`src/rtl/cu_wb.sv`:
```
// cu_wb: writeback-side consumer of the execute stage.
// Latches destination info when EX starts, waits for the ALU result, then
// commits one register-file write, a branch redirect or a trap. A hung EX is
// aborted after TIMEOUT_CYCLES waiting cycles.
// Optional feature: define CU_WB_FORWARD_EN to add the fwd_valid/fwd_rd/fwd_data
// forwarding outputs.
module cu_wb #(
  parameter int TIMEOUT_CYCLES = 8,
  parameter bit TRAP_ON_OVF    = 1'b0
) (
  input  logic        soc_clk,
  input  logic        WB_reset,
  input  logic        wb_start,
  input  logic [4:0]  rd_addr,
  input  logic        rd_write,
  input  logic        is_branch,
  input  logic [31:0] result_data,
  input  logic        result_ready,
  input  logic        overflow_flag,
  input  logic        zero_flag,
  input  logic        condition_met_flag,
  input  logic        error_flag,
  output logic        rf_wr_en,
  output logic [4:0]  rf_wr_addr,
  output logic [31:0] rf_wr_data,
  output logic        branch_taken,
  output logic        wb_zero,
  output logic        wb_trap,
  output logic [1:0]  trap_cause,
  output logic        wb_busy,
  output logic        wb_done
`ifdef CU_WB_FORWARD_EN
  ,
  output logic        fwd_valid,
  output logic [4:0]  fwd_rd,
  output logic [31:0] fwd_data
`endif
);

  localparam logic [1:0] S_IDLE   = 2'd0;
  localparam logic [1:0] S_WAIT   = 2'd1;
  localparam logic [1:0] S_COMMIT = 2'd2;
  localparam logic [1:0] S_DONE   = 2'd3;

  // Last timer value that is still allowed to wait; reaching it without a
  // result means EX is considered hung.
  localparam logic [7:0] TIMER_LAST = 8'(TIMEOUT_CYCLES - 1);

  localparam logic [1:0] CAUSE_NONE    = 2'b00;
  localparam logic [1:0] CAUSE_ERROR   = 2'b01;
  localparam logic [1:0] CAUSE_OVF     = 2'b10;
  localparam logic [1:0] CAUSE_TIMEOUT = 2'b11;

  logic [1:0]  state;
  logic [7:0]  timer;
  logic [4:0]  lat_rd;
  logic        lat_wr;
  logic        lat_br;
  logic [31:0] res_data;
  logic        res_ovf;
  logic        res_zero;
  logic        res_cond;
  logic        res_err;

  assign wb_busy = (state == S_WAIT) || (state == S_COMMIT);

  // Writeback sequencer: latch, wait, decide, then pulse the registered strobes
  // during the single DONE cycle.
  always_ff @(posedge soc_clk) begin
    if (WB_reset) begin
      state        <= S_IDLE;
      timer        <= '0;
      lat_rd       <= '0;
      lat_wr       <= 1'b0;
      lat_br       <= 1'b0;
      res_data     <= '0;
      res_ovf      <= 1'b0;
      res_zero     <= 1'b0;
      res_cond     <= 1'b0;
      res_err      <= 1'b0;
      rf_wr_en     <= 1'b0;
      rf_wr_addr   <= '0;
      rf_wr_data   <= '0;
      branch_taken <= 1'b0;
      wb_zero      <= 1'b0;
      wb_trap      <= 1'b0;
      trap_cause   <= CAUSE_NONE;
      wb_done      <= 1'b0;
`ifdef CU_WB_FORWARD_EN
      fwd_valid    <= 1'b0;
      fwd_rd       <= '0;
      fwd_data     <= '0;
`endif
    end else begin
      rf_wr_en     <= 1'b0;
      branch_taken <= 1'b0;
      wb_trap      <= 1'b0;
      wb_done      <= 1'b0;
      case (state)
        S_IDLE: begin
          if (wb_start) begin
            lat_rd <= rd_addr;
            lat_wr <= rd_write;
            lat_br <= is_branch;
            timer  <= '0;
            state  <= S_WAIT;
`ifdef CU_WB_FORWARD_EN
            fwd_valid <= 1'b0;
`endif
          end
        end
        S_WAIT: begin
          if (result_ready) begin
            res_data <= result_data;
            res_ovf  <= overflow_flag;
            res_zero <= zero_flag;
            res_cond <= condition_met_flag;
            res_err  <= error_flag;
            state    <= S_COMMIT;
          end else if (timer == TIMER_LAST) begin
            trap_cause <= CAUSE_TIMEOUT;
            wb_trap    <= 1'b1;
            wb_done    <= 1'b1;
            state      <= S_DONE;
`ifdef CU_WB_FORWARD_EN
            fwd_valid  <= 1'b0;
`endif
          end else begin
            timer <= timer + 8'd1;
          end
        end
        S_COMMIT: begin
          wb_done <= 1'b1;
          wb_zero <= res_zero;
          state   <= S_DONE;
          if (res_err) begin
            wb_trap    <= 1'b1;
            trap_cause <= CAUSE_ERROR;
`ifdef CU_WB_FORWARD_EN
            fwd_valid  <= 1'b0;
`endif
          end else if (res_ovf && TRAP_ON_OVF) begin
            wb_trap    <= 1'b1;
            trap_cause <= CAUSE_OVF;
`ifdef CU_WB_FORWARD_EN
            fwd_valid  <= 1'b0;
`endif
          end else begin
            trap_cause   <= CAUSE_NONE;
            branch_taken <= lat_br && res_cond;
            if (lat_wr && (lat_rd != 5'd0)) begin
              rf_wr_en   <= 1'b1;
              rf_wr_addr <= lat_rd;
              rf_wr_data <= res_data;
`ifdef CU_WB_FORWARD_EN
              fwd_valid  <= 1'b1;
              fwd_rd     <= lat_rd;
              fwd_data   <= res_data;
`endif
            end
          end
        end
        S_DONE: begin
          state <= S_IDLE;
        end
        default: begin
          state <= S_IDLE;
        end
      endcase
    end
  end

endmodule

```
`config.mk`:
```
export PLATFORM = asap7
export DESIGN_NAME = cu_wb
export DESIGN_NICKNAME = d
export VERILOG_FILES = /design/src/rtl/cu_wb.sv
export SDC_FILE = /design/constraint.sdc
export NUM_CORES = 1
export LEC_CHECK = 0
export BUFFER_PORTS_ARGS = -buffer_cell BUFx2_ASAP7_75t_R
export CAP_MARGIN = 40
export CORE_MARGIN = 3
export CORE_UTILIZATION = 60
export CORNER = BC
export DETAILED_ROUTE_END_ITERATION = 6
export PLACE_DENSITY = 0.91
export SETUP_SLACK_MARGIN = 50.0
export SLEW_MARGIN = 20
export SYNTH_ARGS = -nofsm -noshare
export SYNTH_HDL_FRONTEND = slang
export SYNTH_SLANG_ARGS = --single-unit
```
`constraint.sdc`:
```
# times in ps, capacitances in fF
create_clock -name soc_clk -period 300 [get_ports soc_clk]
set_clock_uncertainty 15 [all_clocks]
set_input_delay 60 -clock soc_clk [delete_from_list [all_inputs] [get_ports soc_clk]]
set_output_delay 60 -clock soc_clk [all_outputs]
set_load 1 [all_outputs]
```
* Word level (Yosys, flattened, before mapping)
Cells that the tools add are included.
** Word-level totals
- Register bits after elaboration :: 96
- Input bits :: 47
- Output and inout bits :: 45
- Word-level logic and storage cells :: 60
** Operators by class
- Add/subtract/negate cells :: 1
- Equality and inequality tests :: 9
- Mux-type cells :: 17
- Bitwise operators :: 2
- Reductions and logical operators :: 14
** Operator list (number)
- 8-bit 2-to-1 mux :: 3
- 8-bit case mux with 2 select lines :: 1
- 8-bit by 1-bit adder with 8-bit output, second input constant :: 1
- 8-bit by 3-bit equality test with 1-bit output, second input constant :: 1
- 2-bit 2-to-1 mux :: 4
- 2-bit case mux with 4 select lines :: 1
- 2-bit inequality test, second input constant :: 3
- 2-bit AND reduction :: 3
- 3-bit AND reduction :: 2
- 1-bit 2-to-1 mux :: 5
- 5-bit nonzero test :: 1
- 2-bit equality test, second input constant :: 2
- 1-bit case mux with 2 select lines :: 2
- 2-bit case mux with 2 select lines :: 1
- 4-bit AND reduction :: 1
- 2-bit nonzero test :: 2
- 3-bit by 2-bit inequality test with 1-bit output, second input constant :: 1
- 3-bit OR reduction :: 1
- 2-bit by 1-bit equality test with 1-bit output, second input constant :: 1
- 1-bit logical AND :: 2
- 2-bit zero test :: 1
- 2-bit by 1-bit inequality test with 1-bit output, second input constant :: 1
- 1-bit inverter :: 2
- 1-bit logical OR :: 1

* Depth between registers and ports, before layout
Gate-level depths: netlist of the first run.
- Depth after elaboration :: 4
- Gate-level depth with buffers :: 7
- Mapped depth without buffers :: 4

* Least setup slack after synthesis of the first run
Ideal clock, no wire load.
- Kind :: input to register
- Start point :: input WB_reset
- End point :: register timer[6]
- Setup time :: 15.2 ps
- Arrival :: 168.5 ps
- Required time :: 269.8 ps
- Setup slack :: 101.4 ps
- Cell stages on the path :: 5
- Buffers on the path :: 2
- Path through :: BUFx2 INVx1 BUFx2 AND5x1 AO211x2
** RTL lines
- start: declaration :: RTL line 12 : input logic WB_reset,
- end signal: assignment :: RTL line 129 : timer <= timer + 8'd1;
- end: declaration :: RTL line 55 : logic [7:0] timer;

* Worst setup path after layout of the first run
- Start point :: register state[1]
- End point :: output wb_busy
** On the way
- Longest elaborated chain between the ends :: 2
- Elaborated cells on any way between the ends :: 3
- Classes of those cells :: eq/ne (2); reduce/logical (1)
** RTL lines
- start: declaration :: RTL line 54 : logic [1:0] state;
- start signal: assignment :: RTL line 71 : state <= S_IDLE;
- start signal: assignment :: RTL line 106 : state <= S_WAIT;
- start signal: assignment :: RTL line 119 : state <= S_COMMIT;
- 2-bit by 1-bit equality test with 1-bit output or 2-bit equality test (tied branches) :: RTL line 65 : assign wb_busy = (state == S_WAIT) || (state == S_COMMIT);
- 1-bit logical OR * :: RTL line 65
- end: declaration :: RTL line 30 : output logic wb_busy,
Mark *: on every way between the ends. The rest lies on a longest branch, timed or not.

==> flow_metrics.py, run 1 <==
metrics = {
    "outcome": {
        "outcome": "finished, final reports clean",
    },
    "grt": {
        "grt_usage": 0.0588,
        "grt_pass1_vias": 3936,
        "grt_max_degree": 49,
        "overflow": 0,
        "grt_pass1_wl_um": 1940,
    },
    "logic_synthesis": {
        "yosys.cell_types.count": 29,
        "ys_seq_area_frac": 0.474,
        "synth_area_per_cell_um2": 0.130,
        "ys_top_cells_by_count": "96 x DFFHQNx1, 93 x INVx1, 81 x NAND2x1, 81 x OA211x2, 21 x BUFx2",
        "yosysTopAreaCell": "DFFHQNx1",
        "synth_cells": 454,
        "async_flop_share": 0,
        "netlist_area_um2": 59.0,
        "synthTopCellsByArea": "DFFHQNx1 47%, OA211x2 16%, NAND2x1 12%",
        "ys.flop_type": "DFFHQNx1",
        "synth.most_common_cell": "DFFHQNx1",
        "ys_seq_elements": 96,
        "synth_fp_nets": 501,
        "synth_top_area_frac": 0.474,
        "ys_warn_count": 1,
    },
    "power_and_ir_drop": {
        "power_uw": 939,
        "ir_drop_v": 0.00507,
        "p_leak_nw": 42.8,
        "powerDensity_nw_per_um2": 13800,
    },
    "placement": {
        "dp_hpwl_um": 922,
        "io_buffers": 90,
        "gp_congestion": 0.544,
        "dp_cells": 591,
        "pre_cts_slack_ps": 62.5,
        "place_area_um2": 65.8,
    },
    "sta": {
        "finalMaxSlewViolations": 0,
        "hold_viol_final": 0,
        "holdWs_ps": 12.3,
        "worst_slack_ps": 57.0,
        "fmax_mhz": 4120,
        "grt_setup_unrepaired": "false",
        "finalSetupViolCount": 0,
        "slew-limit-headroom": 0.726,
        "tns_ps": 0,
        "tightest_slew_ps": 87.7,
        "timing.final.crit_share": 0.810,
        "period_minus_slack_ps": 243,
    },
    "worst_hold_path": {
        "min_path_cells": 2,
        "worstHoldEndpoint": "res_data[4]",
        "worstHoldStart": "result_data[4]",
        "hold_class": "input pin to flop",
    },
    "cts": {
        "cts_root_buffer": "BUFx2",
        "insertion_delay_ps": 49,
        "path_clk_slew_ps": 35,
        "numClockSinks": 96,
        "cts_tree": "built",
        "numCtsBuffers": 9,
        "cts.hold.buffers_added": 0,
        "cts-htree-levels": 3,
        "cts_buffer_depth": 2,
    },
    "cells_and_area": {
        "diodes": 0,
        "nNetsFinal": 587,
        "area_growth_pct": 15.6,
        "drive_gt1_frac": 0.415,
        "final_area_um2": 68.2,
        "final_cell_count_no_fill": 615,
        "utilization": 0.731,
    },
    "detailed_routing": {
        "drt_iter0_drc": 206,
        "post_drt_wl_per_cell_um": 2.05,
        "dr.pass1.iters": 4,
        "viasPerCell": 6.76,
        "drt-total-wl_um": 1260,
        "num_vias": 4159,
        "drc": 0,
        "antenna_left": 0,
    },
    "critical_path": {
        "max_stage_delay_ps": 51,
        "path_class": "flop to primary output",
        "reg2reg_to": "rf_wr_addr[3]",
        "crit_path_start_kind": "flop",
        "reg2reg_from": "state[1]",
        "end_kind": "primary output",
        "path_cells": "INVx2 -> AND2x4 -> OR2x2 -> BUFx2",
        "startpoint": "state[1]",
        "critPathTopFamily": "flip-flops",
        "critical_path_required_ps": 225,
        "slowest_stage": "DFFHQNx2",
        "arrival_ps": 168,
        "r2r_slack_ps": 72,
        "crit_buf_inv": 2,
        "ff2ff_path_depth": 6,
        "cp_max_fo": 7,
    },
    "floorplan": {
        "chipWidth_um": 15.9,
        "num_rows": 35,
        "coreArea_um2": 93.4,
        "die_h_um": 15.9,
        "die_area_um2": 253,
        "initial_core_util": 0.632,
        "ios": 92,
    },
    "run": {
        "drv_cap": 0,
    },
}
[logic make-up after synthesis]
kind of cell	Yosys count	share of synthesized area
AND/OR/NAND/NOR	130	0.200
buffers and inverters	126	0.117
AO/OA/AOI/OAI	102	0.209
flip-flops	96	0.474
[layout make-up]
class	instances	area (µm²)
Sequential cell	96	28.0
Fill cell	441	25.1
Multi-Input combinational cell	232	24.3
Timing Repair Buffer	106	8.14
Inverter	95	4.20
Tap cell	70	2.04
Clock buffer	13	1.31
Clock inverter	3	0.262
[power by group]
group          internal [mW]  total (mW)  switching [mW]
logic                 0.0703       0.134          0.0635
registers              0.518       0.537          0.0194
clock network          0.105       0.268           0.163
total                  0.693       0.939           0.246
[flip-flops by register name, indices dropped and copies added (netlist names)]
register,cells
res_data,32
rf_wr_data,32
timer,8
lat_rd,5
rf_wr_addr,5
state,2
trap_cause,2
branch_taken,1
lat_br,1
lat_wr,1
res_cond,1
res_err,1
res_zero,1
rf_wr_en,1
wb_done,1
wb_trap,1
wb_zero,1
[worst reg2reg max path, stage by stage, from the launching register on]
cell and delay [ps]:
DFFHQNx2 51, BUFx3 17, BUFx3 15, OR5x2 41
BUFx6f 23, AO32x1 52, AND2x2 14
[layout by cell type (no fill, tap or decap), types with 2 or more instances in the layout]
cell type	netlist	routed
AND2x2	5	3
AND2x4	0	2
AND3x1	10	10
AND4x1	2	2
AND5x1	4	4
AO211x2	3	3
AO21x1	5	5
AO221x1	2	2
AO32x1	4	4
AOI21x1	3	3
BUFx12	0	2
BUFx2	21	100
BUFx3	5	13
BUFx6f	1	3
DFFHQNx1	96	94
DFFHQNx2	0	2
INVx1	93	93
INVx3	0	3
NAND2x1	81	81
NOR2x1	11	11
OA211x2	81	81
OA21x2	2	2
OR2x2	6	6
OR3x1	3	2
OR4x1	2	2
OR5x1	4	3
[what timing repair did]
item,4_1_cts,5_1_grt
gates cloned,0,0
resized for setup,3,2
endpoints found under the setup margin,1,1
hold endpoints to repair,0,0
setup buffers,5,3
[metal layers]
layer  routed length (µm)  GRT usage  vias to the layer above
M1                      -          -                     1659
M2                    433      0.118                     2199
M3                    559      0.105                      236
M4                    170     0.0338                       65
M5                     99     0.0343                        0
M6                      0          0                        0
M7                      0          0                        -
[worst max path at each step]
stage / endpoint / slack (ps) / depth (start not counted)
final: wb_busy / 57 / 4
after global routing: wb_busy / 50 / 4
after CTS: wb_busy / 50 / 4
after detailed placement: res_data[1] / 62 / 6
after global placement: res_data[2] / 64 / 6
after floorplan: timer[6] / 101 / 5
Power figures use the tool's default switching activity.
==> run 2, diff against run 1 <==
Settings changed: CORE_UTILIZATION 60 to 56, PLACE_DENSITY 0.91 to 0.86.
Clock period 300 ps to 255 ps, I/O delays scaled along.
==> run 2 against run 1 <==
Net effect: global-route usage decreased by 0.072 points; worst setup slack got worse by 26 ps; critical path depth unchanged; largest power group unchanged; highest routed layer unchanged.
==> flow_metrics.py, run 2 (synthesis results as in run 1) <==
metrics = {
    "critical_path": {
        "reg2reg_from": "state[1]",
        "cp_max_fo": 4,
        "slowest_stage": "DFFHQNx2",
        "critPathTopFamily": "flip-flops",
        "crit_path_start_kind": "flop",
        "critical_path_required_ps": 189,
        "path_cells": "INVx3 -> AND2x4 -> OR2x2 -> BUFx3",
        "crit_buf_inv": 2,
        "startpoint": "state[1]",
        "cp.depth": 4,
        "max_stage_delay_ps": 57,
        "end_kind": "primary output",
        "reg2reg_to": "rf_wr_data[11]",
        "r2r_slack_ps": 38,
        "path_class": "flop to primary output",
        "setup.worst_path.end": "wb_busy",
        "arrival_ps": 158,
        "ff2ff_path_depth": 6,
    },
    "sta": {
        "tns_ps": 0,
        "period_minus_slack_ps": 224,
        "finalMaxSlewViolations": 0,
        "tightest_slew_ps": 60.7,
        "timing.final.crit_share": 0.878,
        "worst_slack_ps": 31.2,
        "grt_setup_unrepaired": "true",
        "hold_viol_final": 0,
        "slew-limit-headroom": 0.810,
        "holdWs_ps": 3.42,
        "fmax_mhz": 4470,
        "finalSetupViolCount": 0,
    },
    "cells_and_area": {
        "diodes": 0,
        "fillers": 397,
        "drive_gt1_frac": 0.552,
        "final_cell_count_no_fill": 679,
        "final-seq-area_um2": 28.0,
        "area_growth_pct": 36.6,
        "nNetsFinal": 647,
        "final_area_um2": 80.6,
        "layout_commonest_cell": "BUFx2",
        "layout_common_cells": "127 x BUFx2, 95 x DFFHQNx1, 93 x INVx1, 81 x OA211x2, 48 x NAND2x2",
        "reg.largest.list": "res_data x32, rf_wr_data x32, timer x8",
        "multi_input_area_um2": 27.1,
    },
    "power_and_ir_drop": {
        "intPower_mw": 1.01,
        "p_leak_nw": 60.1,
        "clkPwrFrac": 0.352,
        "p_seq_frac": 0.480,
        "powerDensity_nw_per_um2": 16500,
        "combPwrFrac": 0.169,
        "ir_drop_v": 0.00789,
        "p_sw_frac": 0.239,
        "switching_power_uw": 317,
    },
    "cts": {
        "cts_root_buffer": "BUFx2",
        "cts_buffer_depth": 2,
        "insertion_delay_ps": 51,
        "numCtsBuffers": 9,
        "cts_tree": "built",
        "cts-htree-levels": 3,
        "numClockSinks": 96,
        "path_clk_slew_ps": 33,
    },
    "floorplan": {
        "ios": 92,
        "chipWidth_um": 16.3,
        "die_h_um": 16.3,
        "coreArea_um2": 102,
        "die_area_um2": 265,
        "initial_core_util": 0.579,
        "num_rows": 37,
    },
    "detailed_routing": {
        "route.m4.wl_um": 196,
        "num_vias": 4604,
        "drt_iter0_drc": 174,
        "post_drt_wl_per_cell_um": 2.24,
        "drt-m2-wl_um": 503,
        "top_layer": "M5",
        "antenna_left": 0,
        "dr.pass1.iters": 4,
        "drc": 0,
        "wl_m3_um": 707,
        "viasPerCell": 6.78,
        "drt-total-wl_um": 1520,
    },
    "grt": {
        "grt_pass1_wl_um": 1980,
        "grt_pass1_vias": 3902,
        "grt_max_degree": 71,
        "grt_usage": 0.0581,
        "overflow": 0,
    },
    "run": {
        "drv_cap": 0,
    },
    "placement": {
        "place_area_um2": 66.3,
        "dp_hpwl_um": 903,
        "dp_cells": 596,
        "gp_congestion": 0.535,
        "pre_cts_slack_ps": 34.4,
        "io_buffers": 90,
    },
    "outcome": {
        "outcome": "finished, final reports clean",
    },
    "worst_hold_path": {
        "hold_class": "input pin to flop",
    },
}
[run 2: changes by cell type in the layout (fill, tap and decap cells not counted), sizes merged]
cell | before | now
INV | 98 | 95
BUF | 119 | 182
[run 2: power by group through the flow]
stage | clock [mW] | sequential (mW) | combinational [mW]
2_1_floorplan | 0 | 0.650 | 0.118
3_3_place_gp | 0 | 0.653 | 0.146
3_5_place_dp | 0 | 0.654 | 0.148
4_1_cts | 0.466 | 0.631 | 0.169
5_1_grt | 0.484 | 0.638 | 0.232
6_report | 0.466 | 0.636 | 0.224
[run 2: area by class of cell]
| type | instances | area share |
|---|---|---|
| flip-flops and latches | 96 | 0.347 |
| multi-input cells | 232 | 0.336 |
| repair buffers | 166 | 0.205 |
| inverters | 95 | 0.0521 |
| clock buffers | 16 | 0.0326 |
| well taps | 74 | 0.0268 |
[run 2: worst min-delay path by stage]
| stage | slack [ps] | cells after the start | to | start |
|---|---|---|---|---|
| final | 3 | 2 | res_data[0] | result_data[0] |
| after global routing | -0.6 | 2 | res_data[31] | result_data[31] |
| after CTS | 1 | 2 | res_data[22] | result_data[22] |
| after detailed placement | 32 | 2 | trap_cause[1] | trap_cause[1] |
| after global placement | 31 | 2 | trap_cause[1] | trap_cause[1] |
| after floorplan | 29 | 2 | trap_cause[1] | trap_cause[1] |
[run 2: worst register-to-register path, delay by kind of cell (launching register included)]
| kind | cells | stage delay (ps) |
|---|---|---|
| buffers and inverters | 3 | 61 |
| AO/OA/AOI/OAI | 1 | 20 |
| flip-flops | 1 | 57 |
| AND/OR/NAND/NOR | 2 | 56 |
[run 2: repair_timing]
item,in CTS,in global routing
endpoints found under the hold margin,0,28
resized for setup,22,71
gates cloned,5,11
hold buffers,0,28
pin swaps,3,21
setup endpoints to repair,69,72
setup buffers,14,9
[run 2: per-layer routing]
layer,vias to the layer above,global-route usage
M7,-,0
M6,0,0
M5,0,0.0363
M4,73,0.0316
M3,354,0.105
M2,2398,0.114
M1,1779,-
[run 2: per-stage QoR]
stage,power [mW],utilization
3_5_place_dp,0.802,0.650
3_3_place_gp,0.799,0.650
4_1_cts,1.27,0.711
5_1_grt,1.35,0.791
6_report,1.33,0.791
2_1_floorplan,0.768,-
==> run 3, diff against run 2 <==
Settings changed: PLACE_DENSITY 0.86 to 0.82, RECOVER_POWER from default to 100, REMOVE_ABC_BUFFERS from default to 1.
==> run 3 against run 2 <==
Net effect: worst setup slack got worse by 14 ps; critical endpoint is now rf_wr_data[30]; critical path depth increased by 3; non-clock buffer count increased by 2; maximum frequency decreased by 5.9%.
==> flow_metrics.py, run 3 (synthesis results as in run 1) <==
metrics = {
    "cts": {
        "cts_tree": "built",
        "numCtsBuffers": 9,
        "cts-htree-levels": 3,
        "path_clk_slew_ps": 34,
        "cts_buffer_depth": 2,
        "insertion_delay_ps": 52,
        "numClockSinks": 96,
        "cts_root_buffer": "BUFx2",
    },
    "worst_hold_path": {
        "min_path_cells": 3,
        "hold_class": "input pin to flop",
    },
    "sta": {
        "period_minus_slack_ps": 238,
        "timing.final.crit_share": 0.933,
        "finalMaxSlewViolations": 0,
        "finalSetupViolCount": 0,
        "fmax_mhz": 4200,
        "slew-limit-headroom": 0.790,
        "grt_setup_unrepaired": "true",
        "hold_viol_final": 0,
        "tightest_slew_ps": 67.2,
        "tns_ps": 0,
    },
    "grt": {
        "grt_max_degree": 30,
        "grt_usage": 0.0599,
        "grt_pass1_vias": 3948,
        "grt_pass1_wl_um": 2040,
        "overflow": 0,
    },
    "cells_and_area": {
        "reg.largest.list": "res_data x32, rf_wr_data x32, timer x8",
        "diodes": 0,
        "drive_gt1_frac": 0.493,
        "area_growth_pct": 26.0,
        "layout_commonest_cell": "BUFx2",
        "utilization": 0.729,
        "fillers": 463,
        "layout_common_cells": "164 x BUFx2, 95 x DFFHQNx1, 93 x INVx1, 81 x OA211x2, 67 x NAND2x1",
        "nNetsFinal": 649,
    },
    "critical_path": {
        "ff2ff_path_depth": 7,
        "path_class": "flop to flop",
        "cp_max_fo": 7,
        "end_kind": "flop",
        "arrival_ps": 265,
        "crit_path_start_kind": "flop",
        "critical_path_required_ps": 282,
    },
    "floorplan": {
        "ios": 92,
        "num_rows": 37,
        "die_area_um2": 265,
        "coreArea_um2": 102,
        "die_h_um": 16.3,
        "initial_core_util": 0.579,
        "chipWidth_um": 16.3,
    },
    "outcome": {
        "outcome": "finished, final reports clean",
    },
    "placement": {
        "gp_congestion": 0.557,
        "io_buffers": 90,
        "dp_hpwl_um": 912,
    },
    "detailed_routing": {
        "antenna_left": 0,
        "num_vias": 4372,
        "drt_iter0_drc": 112,
        "dr.pass1.iters": 4,
        "post_drt_wl_per_cell_um": 1.99,
        "drc": 0,
        "viasPerCell": 6.42,
        "drt-total-wl_um": 1350,
    },
    "power_and_ir_drop": {
        "ir_drop_v": 0.0112,
        "p_leak_nw": 48.1,
        "powerDensity_nw_per_um2": 16200,
    },
    "run": {
        "drv_cap": 0,
    },
}
-- run 3: cell types whose count changed in the layout (fill, tap and decap cells not counted), moves of 2 or more --
cell / previous run / this run
NAND2x1: 33 / 67
BUFx16f: 4 / 0
BUFx6f: 11 / 3
NAND2x2: 48 / 14
BUFx12f: 9 / 1
BUFx3: 20 / 9
BUFx2: 127 / 164
BUFx8: 2 / 0
INVx3: 1 / 3
BUFx24: 4 / 2
-- run 3: critical path, cell delays in order, from the launching register on --
cell      delay, ps
DFFHQNx2         53
BUFx2            19
BUFx2            14
OR5x1            33
BUFx2            25
BUFx2            35
NAND2x2          12
OA211x2          20
-- run 3: area by class of cell --
| class | count | area, µm² | share of cell area |
|---|---|---|---|
| Clock buffer | 14 | 1.95 | 0.0263 |
| Clock inverter | 2 | 0.146 | 0.00196 |
| Inverter | 95 | 4.20 | 0.0565 |
| Multi-Input combinational cell | 232 | 25.1 | 0.337 |
| Sequential cell | 96 | 28.0 | 0.377 |
| Tap cell | 74 | 2.16 | 0.0290 |
| Timing Repair Buffer | 168 | 12.8 | 0.173 |
-- run 3: layer usage --
metal  global-route usage  vias to the layer above  wire (µm)
M7                      0                        -          0
M6                      0                        0          0
M5                 0.0262                        0         79
M4                 0.0455                       59        168
M3                  0.109                      221        640
M2                  0.115                     2309        464
M1                      -                     1783          -
-- run 3: metrics by stage --
stage | power (mW) | cells | hold slack, ps | area [µm²] | setup WS [ps]
after CTS | 1.20 | 640 | 0.0731 | 72.8 | 28.1
final | 1.20 | 681 | 10.3 | 74.4 | 17.0
after global placement | 0.801 | 601 | 30.6 | 66.5 | 30.4
after detailed placement | 0.803 | 601 | 32.7 | 66.5 | 28.5
after floorplan | 0.768 | 423 | 28.8 | 56.3 | -82.8
after global routing | 1.23 | 681 | 8.31 | 74.4 | 11.2
-- run 3: worst paths after layout --
path | startpoint | to | slack (ps)
worst max-delay path | state[1] | rf_wr_data[30] | 17
worst min-delay path | WB_reset | trap_cause[1] | 10
worst max register to register | state[1] | rf_wr_data[30] | 17
worst min register to register | res_cond | branch_taken | 33
-- run 3: report_power, final --
| group | switching [mW] | internal, mW | leakage (nW) | total (mW) |
|---|---|---|---|---|
| Sequential | 0.0220 | 0.609 | 15.8 | 0.631 |
| Combinational | 0.0821 | 0.0964 | 30.5 | 0.178 |
| Clock | 0.195 | 0.198 | 1.76 | 0.393 |
| Total | 0.299 | 0.903 | 48.1 | 1.20 |
-- run 3: repair_timing --
action                     in CTS  in global routing
setup buffers                  15                  1
gates cloned                    6                  0
hold buffers                    2                 40
setup endpoints to repair      63                 51
gates resized for setup        46                  7
pin swaps                      11                  4
hold endpoints to repair        2                 40
